--- config.mk ---
export PLATFORM = asap7
export DESIGN_NAME = regfile_access_ctrl
export DESIGN_NICKNAME = d
export VERILOG_FILES = /design/src/rtl/regfile_access_ctrl_pkg.sv /design/src/rtl/regfile_access_ctrl.sv
export SDC_FILE = /design/constraint.sdc
export NUM_CORES = 1
export LEC_CHECK = 0
export ABC_AREA = 1
export BUFFER_PORTS_ARGS = -buffer_cell BUFx4_ASAP7_75t_R
export CAP_MARGIN = 20
export CORE_UTILIZATION = 57
export CORNER = WC
export DETAILED_ROUTE_END_ITERATION = 10
export GPL_TIMING_DRIVEN = 0
export PLACE_DENSITY = 0.88
export SYNTH_ARGS = -nofsm -noshare
export SYNTH_HDL_FRONTEND = slang
export SYNTH_SLANG_ARGS = --single-unit
--- constraint.sdc ---
# times in ps, capacitances in fF
create_clock -name Clk -period 990 [get_ports Clk]
set_input_delay 148.5 -clock Clk [delete_from_list [all_inputs] [get_ports Clk]]
set_output_delay 148.5 -clock Clk [all_outputs]
set_load 2 [all_outputs]
--- src/rtl/regfile_access_ctrl_pkg.sv ---
// Shared types and defaults for the register-file access controller.
// Holds the command opcode encoding, FSM state type and size defaults.
package regfile_access_ctrl_pkg;

  localparam int DEF_DATA_W = 64;
  localparam int DEF_ADDR_W = 9;
  localparam int DEF_DEPTH  = 64;

  typedef enum logic [1:0] {
    OP_READ2 = 2'b00,
    OP_WRITE = 2'b01,
    OP_COPY  = 2'b10,
    OP_RSVD  = 2'b11
  } op_e;

  typedef enum logic [2:0] {
    IDLE,
    RD_ISSUE,
    RD_CAPTURE,
    WR_ISSUE,
    RESP
  } state_e;

  // READ2 and COPY both consume the second address field; WRITE ignores it.
  function automatic logic op_uses_b(input op_e op);
    return (op == OP_READ2) || (op == OP_COPY);
  endfunction

endpackage

--- src/rtl/regfile_access_ctrl.sv ---
// Command-driven initiator for the register file: READ2 / WRITE / COPY
// commands in, registered register-file port set out, one response per command.
module regfile_access_ctrl
  import regfile_access_ctrl_pkg::*;
#(
  parameter int DATA_W = DEF_DATA_W,
  parameter int ADDR_W = DEF_ADDR_W,
  parameter int DEPTH  = DEF_DEPTH
) (
  input  logic              Clk,
  input  logic              Rst,
  input  logic              cmd_valid,
  output logic              cmd_ready,
  input  logic [1:0]        cmd_op,
  input  logic [ADDR_W-1:0] cmd_addr_a,
  input  logic [ADDR_W-1:0] cmd_addr_b,
  input  logic [DATA_W-1:0] cmd_wdata,
  output logic              rsp_valid,
  input  logic              rsp_ready,
  output logic [DATA_W-1:0] rsp_data1,
  output logic [DATA_W-1:0] rsp_data2,
  output logic              rsp_err,
  output logic [ADDR_W-1:0] rf_read_reg1,
  output logic [ADDR_W-1:0] rf_read_reg2,
  output logic [ADDR_W-1:0] rf_write_reg,
  output logic [DATA_W-1:0] rf_write_data,
  output logic              rf_reg_write,
  output logic              rf_en,
  input  logic [DATA_W-1:0] rf_read_data1,
  input  logic [DATA_W-1:0] rf_read_data2
);

  state_e              state_reg, state_next;
  op_e                 op_reg;
  logic [ADDR_W-1:0]   addr_b_reg;
  logic                cmd_ready_reg;
  logic                rsp_valid_reg, rsp_err_reg;
  logic [DATA_W-1:0]   rsp_data1_reg, rsp_data2_reg;
  logic [ADDR_W-1:0]   rf_read_reg1_reg, rf_read_reg2_reg, rf_write_reg_reg;
  logic [DATA_W-1:0]   rf_write_data_reg;
  logic                rf_en_reg, rf_reg_write_reg;

  op_e  cmd_op_e;
  logic accept;
  logic cmd_err;

  assign cmd_op_e = op_e'(cmd_op);
  assign accept   = (state_reg == IDLE) && cmd_valid && cmd_ready_reg;
  assign cmd_err  = (cmd_op_e == OP_RSVD)
                  || (cmd_addr_a >= ADDR_W'(DEPTH))
                  || (op_uses_b(cmd_op_e) && (cmd_addr_b >= ADDR_W'(DEPTH)));

  always_ff @(posedge Clk) begin
    if (Rst) state_reg <= IDLE;
    else     state_reg <= state_next;
  end

  always_comb begin
    state_next = state_reg;
    case (state_reg)
      IDLE: begin
        if (accept) begin
          if (cmd_err)                    state_next = RESP;
          else if (cmd_op_e == OP_WRITE)  state_next = WR_ISSUE;
          else                            state_next = RD_ISSUE;
        end
      end
      RD_ISSUE:   state_next = RD_CAPTURE;
      RD_CAPTURE: state_next = (op_reg == OP_COPY) ? WR_ISSUE : RESP;
      WR_ISSUE:   state_next = RESP;
      RESP:       if (rsp_valid_reg && rsp_ready) state_next = IDLE;
      default:    state_next = IDLE;
    endcase
  end

  // Port-set and response registers; write strobes follow the next state so
  // they are high exactly while the FSM sits in WR_ISSUE.
  always_ff @(posedge Clk) begin
    if (Rst) begin
      op_reg            <= OP_READ2;
      addr_b_reg        <= '0;
      cmd_ready_reg     <= 1'b1;
      rsp_valid_reg     <= 1'b0;
      rsp_err_reg       <= 1'b0;
      rsp_data1_reg     <= '0;
      rsp_data2_reg     <= '0;
      rf_read_reg1_reg  <= '0;
      rf_read_reg2_reg  <= '0;
      rf_write_reg_reg  <= '0;
      rf_write_data_reg <= '0;
      rf_en_reg         <= 1'b0;
      rf_reg_write_reg  <= 1'b0;
    end else begin
      cmd_ready_reg    <= (state_next == IDLE);
      rf_en_reg        <= (state_next == WR_ISSUE);
      rf_reg_write_reg <= (state_next == WR_ISSUE);
      case (state_reg)
        IDLE: begin
          if (accept) begin
            op_reg     <= cmd_op_e;
            addr_b_reg <= cmd_addr_b;
            if (cmd_err) begin
              rsp_data1_reg <= '0;
              rsp_data2_reg <= '0;
              rsp_err_reg   <= 1'b1;
            end else if (cmd_op_e == OP_WRITE) begin
              rf_write_reg_reg  <= cmd_addr_a;
              rf_write_data_reg <= cmd_wdata;
            end else begin
              rf_read_reg1_reg <= cmd_addr_a;
              if (cmd_op_e == OP_READ2) rf_read_reg2_reg <= cmd_addr_b;
            end
          end
        end
        RD_CAPTURE: begin
          if (op_reg == OP_COPY) begin
            rf_write_reg_reg  <= addr_b_reg;
            rf_write_data_reg <= rf_read_data1;
          end else begin
            rsp_data1_reg <= rf_read_data1;
            rsp_data2_reg <= rf_read_data2;
            rsp_err_reg   <= 1'b0;
          end
        end
        WR_ISSUE: begin
          rsp_data1_reg <= rf_write_data_reg;
          rsp_data2_reg <= '0;
          rsp_err_reg   <= 1'b0;
        end
        RESP: begin
          rsp_valid_reg <= !(rsp_valid_reg && rsp_ready);
        end
        default: ;
      endcase
    end
  end

  // Gating with Rst keeps the controller closed for the whole reset window.
  assign cmd_ready     = cmd_ready_reg && !Rst;
  assign rsp_valid     = rsp_valid_reg;
  assign rsp_err       = rsp_err_reg;
  assign rsp_data1     = rsp_data1_reg;
  assign rsp_data2     = rsp_data2_reg;
  assign rf_read_reg1  = rf_read_reg1_reg;
  assign rf_read_reg2  = rf_read_reg2_reg;
  assign rf_write_reg  = rf_write_reg_reg;
  assign rf_write_data = rf_write_data_reg;
  assign rf_en         = rf_en_reg;
  assign rf_reg_write  = rf_reg_write_reg;

endmodule
==> results of run 1 <==
## worst max path at each step
stage,endpoint,slack [ps]
final,rsp_data1[23],462
after global routing,rsp_data1[22],445
after CTS,rsp_data1[23],466
after detailed placement,rsp_data1[23],411
after global placement,rsp_data1[22],420
after floorplan,rsp_data1[58],527
## report_power, final
group | switching (uW) | total (uW) | internal [uW] | leakage [uW]
clock | 76.7 | 167 | 90.5 | 0.112
combinational | 63.1 | 116 | 50.3 | 2.70
sequential | 3.61 | 245 | 241 | 0.616
## cells by family after synthesis
family / count (synthesis)
flops: 237
simple gates: 313
compound gates: 532
buf+inv: 357
## through the flow
stage                     instance area (um^2)  instances  hold slack [ps]
final                                      233       2052             45.2
after global routing                       233       2052             37.4
after CTS                                  233       2052             43.9
after detailed placement                   227       2007             89.1
after global placement                     227       2007             89.4
after floorplan                            178       1439             94.5
## layer usage
| layer | vias to the layer above | GRT usage [%] | part of all wire (%) |
|---|---|---|---|
| M1 | 5569 | - | - |
| M2 | 7466 | 30.8 | 34 |
| M3 | 1012 | 29.0 | 46 |
| M4 | 288 | 7.20 | 15 |
| M5 | 2 | 4.12 | 5.3 |
| M6 | 0 | 0 | 0 |
| M7 | - | 0 | 0 |
## synth_stat cells
master / number / area, um^2
OR2x2: 53 / 4.64
INVx3: 1 / 0.0729
NOR2x1: 28 / 2.45
OA21x2: 13 / 1.33
AND3x1: 123 / 10.8
AND2x2: 10 / 0.875
OAI21x1: 168 / 19.6
NAND2x2: 1 / 0.146
BUFx2: 91 / 6.63
DFFHQNx1: 237 / 69.1
NAND2x1: 94 / 8.22
AND2x4: 1 / 0.146
NOR2x2: 1 / 0.146
NAND3x1: 1 / 0.160
AO21x1: 9 / 0.787
AOI21x1: 339 / 39.5
INVx1: 240 / 10.5
OA211x2: 3 / 0.350
BUFx4f: 4 / 0.467
NAND3x2: 1 / 0.292
BUFx3: 21 / 1.84
## worst max-delay path: cells and delay by family, from the launching register on
family / cells / cell delay (ps)
flip-flops: 1 / 116
AO/OA/AOI/OAI: 4 / 137
AND/OR/NAND/NOR: 1 / 32
buffers and inverters: 3 / 208
## layout make-up
type / count / area [um^2] / share of cell area (%)
inverter: 241 / 10.6 / 4.54
timing repair buffer: 438 / 44.7 / 19.2
multi-input combinational: 845 / 89.4 / 38.4
buffer: 116 / 8.94 / 3.84
tap: 130 / 3.79 / 1.63
sequential: 237 / 69.1 / 29.7
clock buffer: 45 / 6.33 / 2.72
==> impl_metrics.yaml, run 1 <==
route:
  vias: 14300
  dr_wl_m4_um: 692
  wl_m2_um: 1610
  wl_m3_um: 2180
  firstDrtPassIters: 4
  routed_wirelength_um: 4740
  vias_per_cell: 6.99
  drt-initial-drc-count: 271
  antenna_left: 0
  routedWlPerCell_um: 2.31
  drc: 0
yosys:
  avgSynthCellArea_um2: 0.124
  synthAdderAreaFrac_pct: 0
  synth_compound_area_share_pct: 34.6
  synthCells: 1439
  synthXorXnorAreaFrac_pct: 0
  ys_warn_count: 1
  synth_area_um2: 178
  synth-simple-area-share_pct: 15.6
  synth_seq_cells: 237
  synthDistinctLibCells: 21
  yosysSeqAreaShare_pct: 38.8
  syn-num-nets: 1655
  synth_comb_area_leader: "compound AO/OA/AOI/OAI gates"
floorplan:
  num_rows: 65
  core_um2: 309
  io_pins: 440
  start_util_pct: 57.6
  die_h_um: 19.7
  die-area_um2: 387
  die_w_um: 19.7
clock_tree:
  cts_resized: 0
  post-cts-setup-buffer-count: 0
  insertion_delay_ps: 146
  numCtsBuffers: 29
  clockBufferDepth: 3
  cts_hold_buf: 0
  clk_pin_slew_ps: 23
  cts_tree: "built"
  clockRootBuffer: "BUFx4"
  cts_max_level: 1
  clkSinkCount: 237
min_path:
  worstHoldEndpoint: "rf_write_data[43]"
  hp-class: "in2reg"
  worstHoldStart: "cmd_wdata[43]"
  holdPathStages: 3
cells_and_area:
  drive_gt1_share_pct: 35.5
  post-route-util_pct: 75.4
  antenna_cells: 0
  final_common_cell: "BUFx4"
  fillerInstances: 1605
  area_growth_pct: 30.8
  fin_nets: 2124
  final_cell_mix: "BUFx4, AOI21x1, INVx1"
global_route:
  first_global_vias: 13600
  grt_pass1_wl_um: 7190
  gr-total-overflow: 0
  grt_max_degree: 14
  grt_util_all_layers_pct: 14.5
sta:
  finalSetupTns_ps: 0
  fin_crit_sh_pct: 53.3
  fin_ws_ps: 462
  rsz0062_at_grt: "false"
  fin_skew_ps: 11.9
  final_period_minus_worst_setup_slack_ps: 528
  max_slew_margin_pct: 48.4
  setup_violations: 0
  maxSlewViolCount: 0
  final-hold-violation-count: 0
  fmax_mhz: 1890
  worstMarginPinSlew_ps: 165
placed_design:
  place_ws_ps: 411
  io_buffer_count: 438
  dp_hpwl_um: 3800
  gp_congestion: 0.598
critical_path:
  worstSetupPathType: "reg2reg"
  r2r-start: "state_reg[1]"
  critPathLaunch: "state_reg[1]"
  worstPathCellList: "INVx3, NAND2x2, AO21x1, OAI21x1, BUFx2, BUFx2, OAI21x1, AOI21x1"
  crit_required_ps: 1106
  reg2reg_depth: 8
  crit_path_max_fanout: 10
  crit_slowest_cell: "DFFHQNx1"
  start_kind: "register"
  worstPathArrival_ps: 644
  cp-end-kind: "register"
  cp_slowest_stage_delay_ps: 116
  r2r_slack_ps: 462
  rr_endpoint: "rsp_data1[23]"
pwr:
  powerDensity_nw_per_um2: 2270
  peakVddDrop_uv: 877
  total_power_uw: 529
  leakage_uw: 3.43
run:
  drv_cap: 0
run_status:
  status: "complete, no violations"
Note: power is estimated with default switching activity, not from simulation.
==> run 2, diff against run 1 <==
ABC_AREA = 0   (was 1)
CORE_UTILIZATION = 53   (was 57)
PLACE_DENSITY = 0.82   (was 0.88)
clock period = 520 ps   (was 990 ps; I/O delays follow)
==> impl_metrics.yaml, run 2 <==
yosys:
  synth_area_um2: 184
  synth_common_cells: "AO21x1, DFFHQNx1, INVx1"
  synth_seq_cells: 237
  ys_top_cells_by_area: "DFFHQNx1, AO21x1, AND2x2"
  yosysSeqAreaShare_pct: 37.6
  synthCells: 1589
  synthDistinctLibCells: 24
  syn-num-nets: 1805
  synthArstFlopShare_pct: 0
  synth_top_cell_by_area: "DFFHQNx1"
  synth_flop_cell: "DFFHQNx1"
  yosysMostFrequentCell: "AO21x1"
  avgSynthCellArea_um2: 0.116
  ys_warn_count: 1
  synth_top_area_share_pct: 37.6
route:
  wl_m2_um: 1820
  routed_wirelength_um: 5310
  wl_m3_um: 2410
  drt-initial-drc-count: 320
  vias_per_cell: 7.08
  vias: 16200
  antenna_left: 0
  firstDrtPassIters: 4
  routedWlPerCell_um: 2.33
  drc: 0
  dr_wl_m4_um: 653
critical_path:
  cp-end-kind: "register"
  start_kind: "register"
  crit_required_ps: 643
  crit_path_max_fanout: 10
  worstSetupPathType: "reg2reg"
  critPathLaunch: "state_reg[0]"
  r2r_slack_ps: 16
  worstPathArrival_ps: 627
  r2r-start: "state_reg[0]"
global_route:
  first_global_vias: 15100
  grt_util_all_layers_pct: 14.6
  gr-total-overflow: 0
  grt_pass1_wl_um: 8010
  grt_max_degree: 15
sta:
  worstMarginPinSlew_ps: 99.8
  final-hold-violation-count: 0
  setup_violations: 0
  final_period_minus_worst_setup_slack_ps: 504
  fin_skew_ps: 11.0
  fin_crit_sh_pct: 97.0
  max_slew_margin_pct: 68.8
  fmax_mhz: 1980
  finalSetupTns_ps: 0
  maxSlewViolCount: 0
  rsz0062_at_grt: "false"
clock_tree:
  clockRootBuffer: "BUFx4"
  cts_tree: "built"
  numCtsBuffers: 30
  clkSinkCount: 237
  cts_max_level: 1
  clockBufferDepth: 3
  clk_pin_slew_ps: 24
  insertion_delay_ps: 148
cells_and_area:
  fillerInstances: 1823
  fin_nets: 2341
  drive_gt1_share_pct: 47.7
  fin_area_um2: 245
  area_growth_pct: 33.4
  antenna_cells: 0
  final_cell_mix: "BUFx4, AO21x1, DFFHQNx1"
  final_common_cell: "BUFx4"
run:
  drv_cap: 0
placed_design:
  gp_congestion: 0.599
  io_buffer_count: 438
  dp_hpwl_um: 4060
  place_area_um2: 233
pwr:
  leakage_uw: 4.16
  powerDensity_nw_per_um2: 3870
  peakVddDrop_uv: 1640
min_path:
  hp-class: "in2reg"
  worstHoldStart: "cmd_addr_a[0]"
floorplan:
  die_h_um: 20.6
  core_um2: 341
  start_util_pct: 53.9
  io_pins: 440
  die-area_um2: 426
  num_rows: 68
  die_w_um: 20.6
run_status:
  status: "complete, no violations"
-- run 2: cell types whose count changed in the layout (fill, tap and decap cells not counted), sizes merged, moves of 50 or more --
cell   change
OAI21    -168
AOI21    -336
AND4      +66
NOR2     +101
AND5      +64
OR2       -50
OA211     +93
BUF      +189
AO21     +250
AND2     +119
AND3     -112
-- run 2: cells by family (layout without fill, tap and decap cells) --
| group | after synthesis | count (layout) | share of synthesized area (%) |
|---|---|---|---|
| compound gates | 375 | 375 | 20.0 |
| buf+inv | 462 | 1022 | 16.3 |
| flops | 237 | 237 | 37.6 |
| simple gates | 515 | 515 | 26.1 |
-- run 2: area by class of cell --
type,count,area (um^2),area share (%)
clock buffer,54,7.71,3.14
multi-input combinational,890,84.8,34.6
tap,136,3.97,1.62
inverter,232,10.2,4.14
sequential,237,69.1,28.2
timing repair buffer,504,49.5,20.2
clock inverter,2,0.146,0.0594
buffer,230,19.9,8.13
-- run 2: path summary, 6_finish.rpt --
| check | cells past startpoint | to |
|---|---|---|
| min reg2reg | 1 | rf_write_reg[5] |
| min | 4 | rf_write_reg[0] |
| max | 7 | rsp_data2[20] |
| max reg2reg | 7 | rsp_data2[20] |
-- run 2: where the power goes --
group | leakage [uW] | internal [uW] | switching [uW] | total (uW)
clock network | 0.141 | 213 | 155 | 368
registers | 0.599 | 434 | 4.25 | 439
logic | 3.42 | 76.2 | 63.8 | 144
total | 4.16 | 723 | 223 | 950
-- run 2: worst max-delay path, cell delays in order, from the launching register on --
cell      delay (ps)
DFFHQNx1         111
INVx1             47
OR3x1             55
AOI211x1          47
BUFx5             67
BUFx2             56
AND5x1            66
AO21x1            27
-- run 2: repair_timing --
action / CTS / global route
setup endpoints to repair: 0 / 9
hold buffers: 64 / 1
gates resized for setup: 0 / 1
setup buffers: 0 / 1
endpoints found under the hold margin: 64 / 1
-- run 2: stage by stage --
| step | setup slack, ps | std cells | hold WS, ps | util, % | total power (uW) |
|---|---|---|---|---|---|
| after floorplan | 69.2 | 1589 | 82.5 | - | 533 |
| after global placement | 7.36 | 2163 | 85.5 | 68.2 | 588 |
| after detailed placement | 5.44 | 2163 | 84.7 | 68.2 | 589 |
| after CTS | 12.8 | 2283 | 4.76 | 71.9 | 951 |
| after global routing | 0.590 | 2285 | 0.283 | 71.9 | 973 |
| final | 15.8 | 2285 | 10.4 | 71.9 | 950 |
-- run 2: per-layer routing --
metal | vias to the layer above | global-route usage [%] | share of wire (%)
M1 | 6234 | - | -
M2 | 8284 | 31.9 | 34
M3 | 1280 | 28.5 | 45
M4 | 383 | 4.81 | 12
M5 | 0 | 6.72 | 8.1
M6 | 0 | 0 | 0
M7 | - | 0 | 0
==> run 3, diff against run 2 <==
CORE_ASPECT_RATIO = 1.1   (was not set)
SLEW_MARGIN = 20   (was not set)
==> impl_metrics.yaml, run 3 (same netlist as run 2, synthesis figures left out) <==
run_status:
  status: "complete, no violations"
floorplan:
  die_w_um: 19.8
  start_util_pct: 53.4
  die_h_um: 21.5
  num_rows: 72
  die-area_um2: 426
  io_pins: 440
  core_um2: 344
sta:
  rsz0062_at_grt: "false"
  fin_crit_sh_pct: 98.3
  final-hold-violation-count: 0
  fin_skew_ps: 15.4
  fmax_mhz: 1960
  max_slew_margin_pct: 64.9
  maxSlewViolCount: 0
  finalSetupTns_ps: 0
  final_period_minus_worst_setup_slack_ps: 511
  setup_violations: 0
  worstMarginPinSlew_ps: 112
cells_and_area:
  area_growth_pct: 33.9
  final_common_cell: "BUFx4"
  antenna_cells: 0
  drive_gt1_share_pct: 48.0
  fillerInstances: 1823
  fin_nets: 2348
  final_cell_mix: "BUFx4, AO21x1, DFFHQNx1"
route:
  drt-initial-drc-count: 332
  drc: 0
  firstDrtPassIters: 4
  routedWlPerCell_um: 2.31
  antenna_left: 0
  routed_wirelength_um: 5310
  wl_m3_um: 2420
  wl_m2_um: 1780
  vias: 16100
  dr_wl_m4_um: 700
  vias_per_cell: 7.02
critical_path:
  crit_path_max_fanout: 10
  critPathLaunch: "state_reg[0]"
  crit_end: "rsp_data2[63]"
  crit_required_ps: 643
  worstPathArrival_ps: 635
  r2r_slack_ps: 9
  reg2reg_depth: 7
  rr_endpoint: "rsp_data2[63]"
  worstSetupPathType: "reg2reg"
  start_kind: "register"
  cp-end-kind: "register"
  r2r-start: "state_reg[0]"
pwr:
  leakage_uw: 4.17
  total_power_uw: 953
  powerDensity_nw_per_um2: 3870
  peakVddDrop_uv: 1830
clock_tree:
  clockRootBuffer: "BUFx4"
  clk_pin_slew_ps: 24
  cts_max_level: 1
  clkSinkCount: 237
  numCtsBuffers: 30
  cts_tree: "built"
  clockBufferDepth: 3
  insertion_delay_ps: 152
placed_design:
  dp_hpwl_um: 4060
  gp_congestion: 0.599
  io_buffer_count: 438
global_route:
  grt_pass1_wl_um: 7920
  gr-total-overflow: 0
  grt_util_all_layers_pct: 14.6
  grt_max_degree: 15
  first_global_vias: 15300
run:
  drv_cap: 0
min_path:
  hp-class: "in2reg"
  worstHoldStart: "cmd_addr_a[4]"
run 3: critical path, stage by stage (launching register included):
cell      delay [ps]
DFFHQNx1         111
INVx1             44
OR3x1             53
AOI211x1          60
BUFx6f            57
BUFx2             50
AND5x1            74
AO21x1            31
run 3: metrics by stage:
stage / cell area (um^2) / std cells / setup WS [ps] / hold slack (ps) / util (%)
after floorplan: 184 / 1589 / 69.2 / 82.5 / -
after global placement: 233 / 2171 / 5.94 / 85.6 / 67.6
after detailed placement: 233 / 2171 / 1.11 / 85.3 / 67.6
after CTS: 246 / 2290 / 2.40 / 0.442 / 71.3
after global routing: 246 / 2300 / 2.84 / 0.161 / 71.5
final: 246 / 2300 / 8.73 / 7.66 / 71.5
run 3: area by class of cell:
type / count / area (um^2) / area share (%)
clock buffer: 55 / 7.74 / 3.14
clock inverter: 1 / 0.321 / 0.130
multi-input combinational: 890 / 84.8 / 34.4
tap: 144 / 4.20 / 1.70
sequential: 237 / 69.1 / 28.1
inverter: 232 / 10.2 / 4.13
buffer: 230 / 20.0 / 8.12
timing repair buffer: 511 / 50.0 / 20.3
run 3: power breakdown:
group	switching [uW]	leakage, uW	internal (uW)	total (uW)
registers	4.55	0.599	434	439
clock network	156	0.140	212	368
logic	64.7	3.43	77.0	145
run 3: per-layer routing:
layer	vias to the layer above	part of all wire [%]	track usage (%)
M1	6248	-	-
M2	8273	33	31.0
M3	1256	46	29.2
M4	369	13	5.51
M5	2	7.7	6.06
M6	0	0	0
M7	-	0	0
run 3: worst min path at each step:
stage | slack, ps | cells after the start | end
6_report | 8 | 4 | rf_write_reg[4]
5_1_grt | 0.2 | 4 | rf_write_reg[3]
4_1_cts | 0.4 | 4 | state_reg[2]
3_5_place_dp | 85 | 1 | rf_write_reg[6]
3_3_place_gp | 86 | 1 | rf_write_reg[2]
2_1_floorplan | 82 | 1 | rf_write_reg[0]
run 3: repair_timing:
item                                   in CTS  in global routing
hold buffers                               63                  7
endpoints found under the hold margin      63                  7
setup endpoints to repair                   1                  7
pin swaps                                   0                  1
setup buffers                               0                  3
cloned                                      0                  0
resized for setup                           2                  2
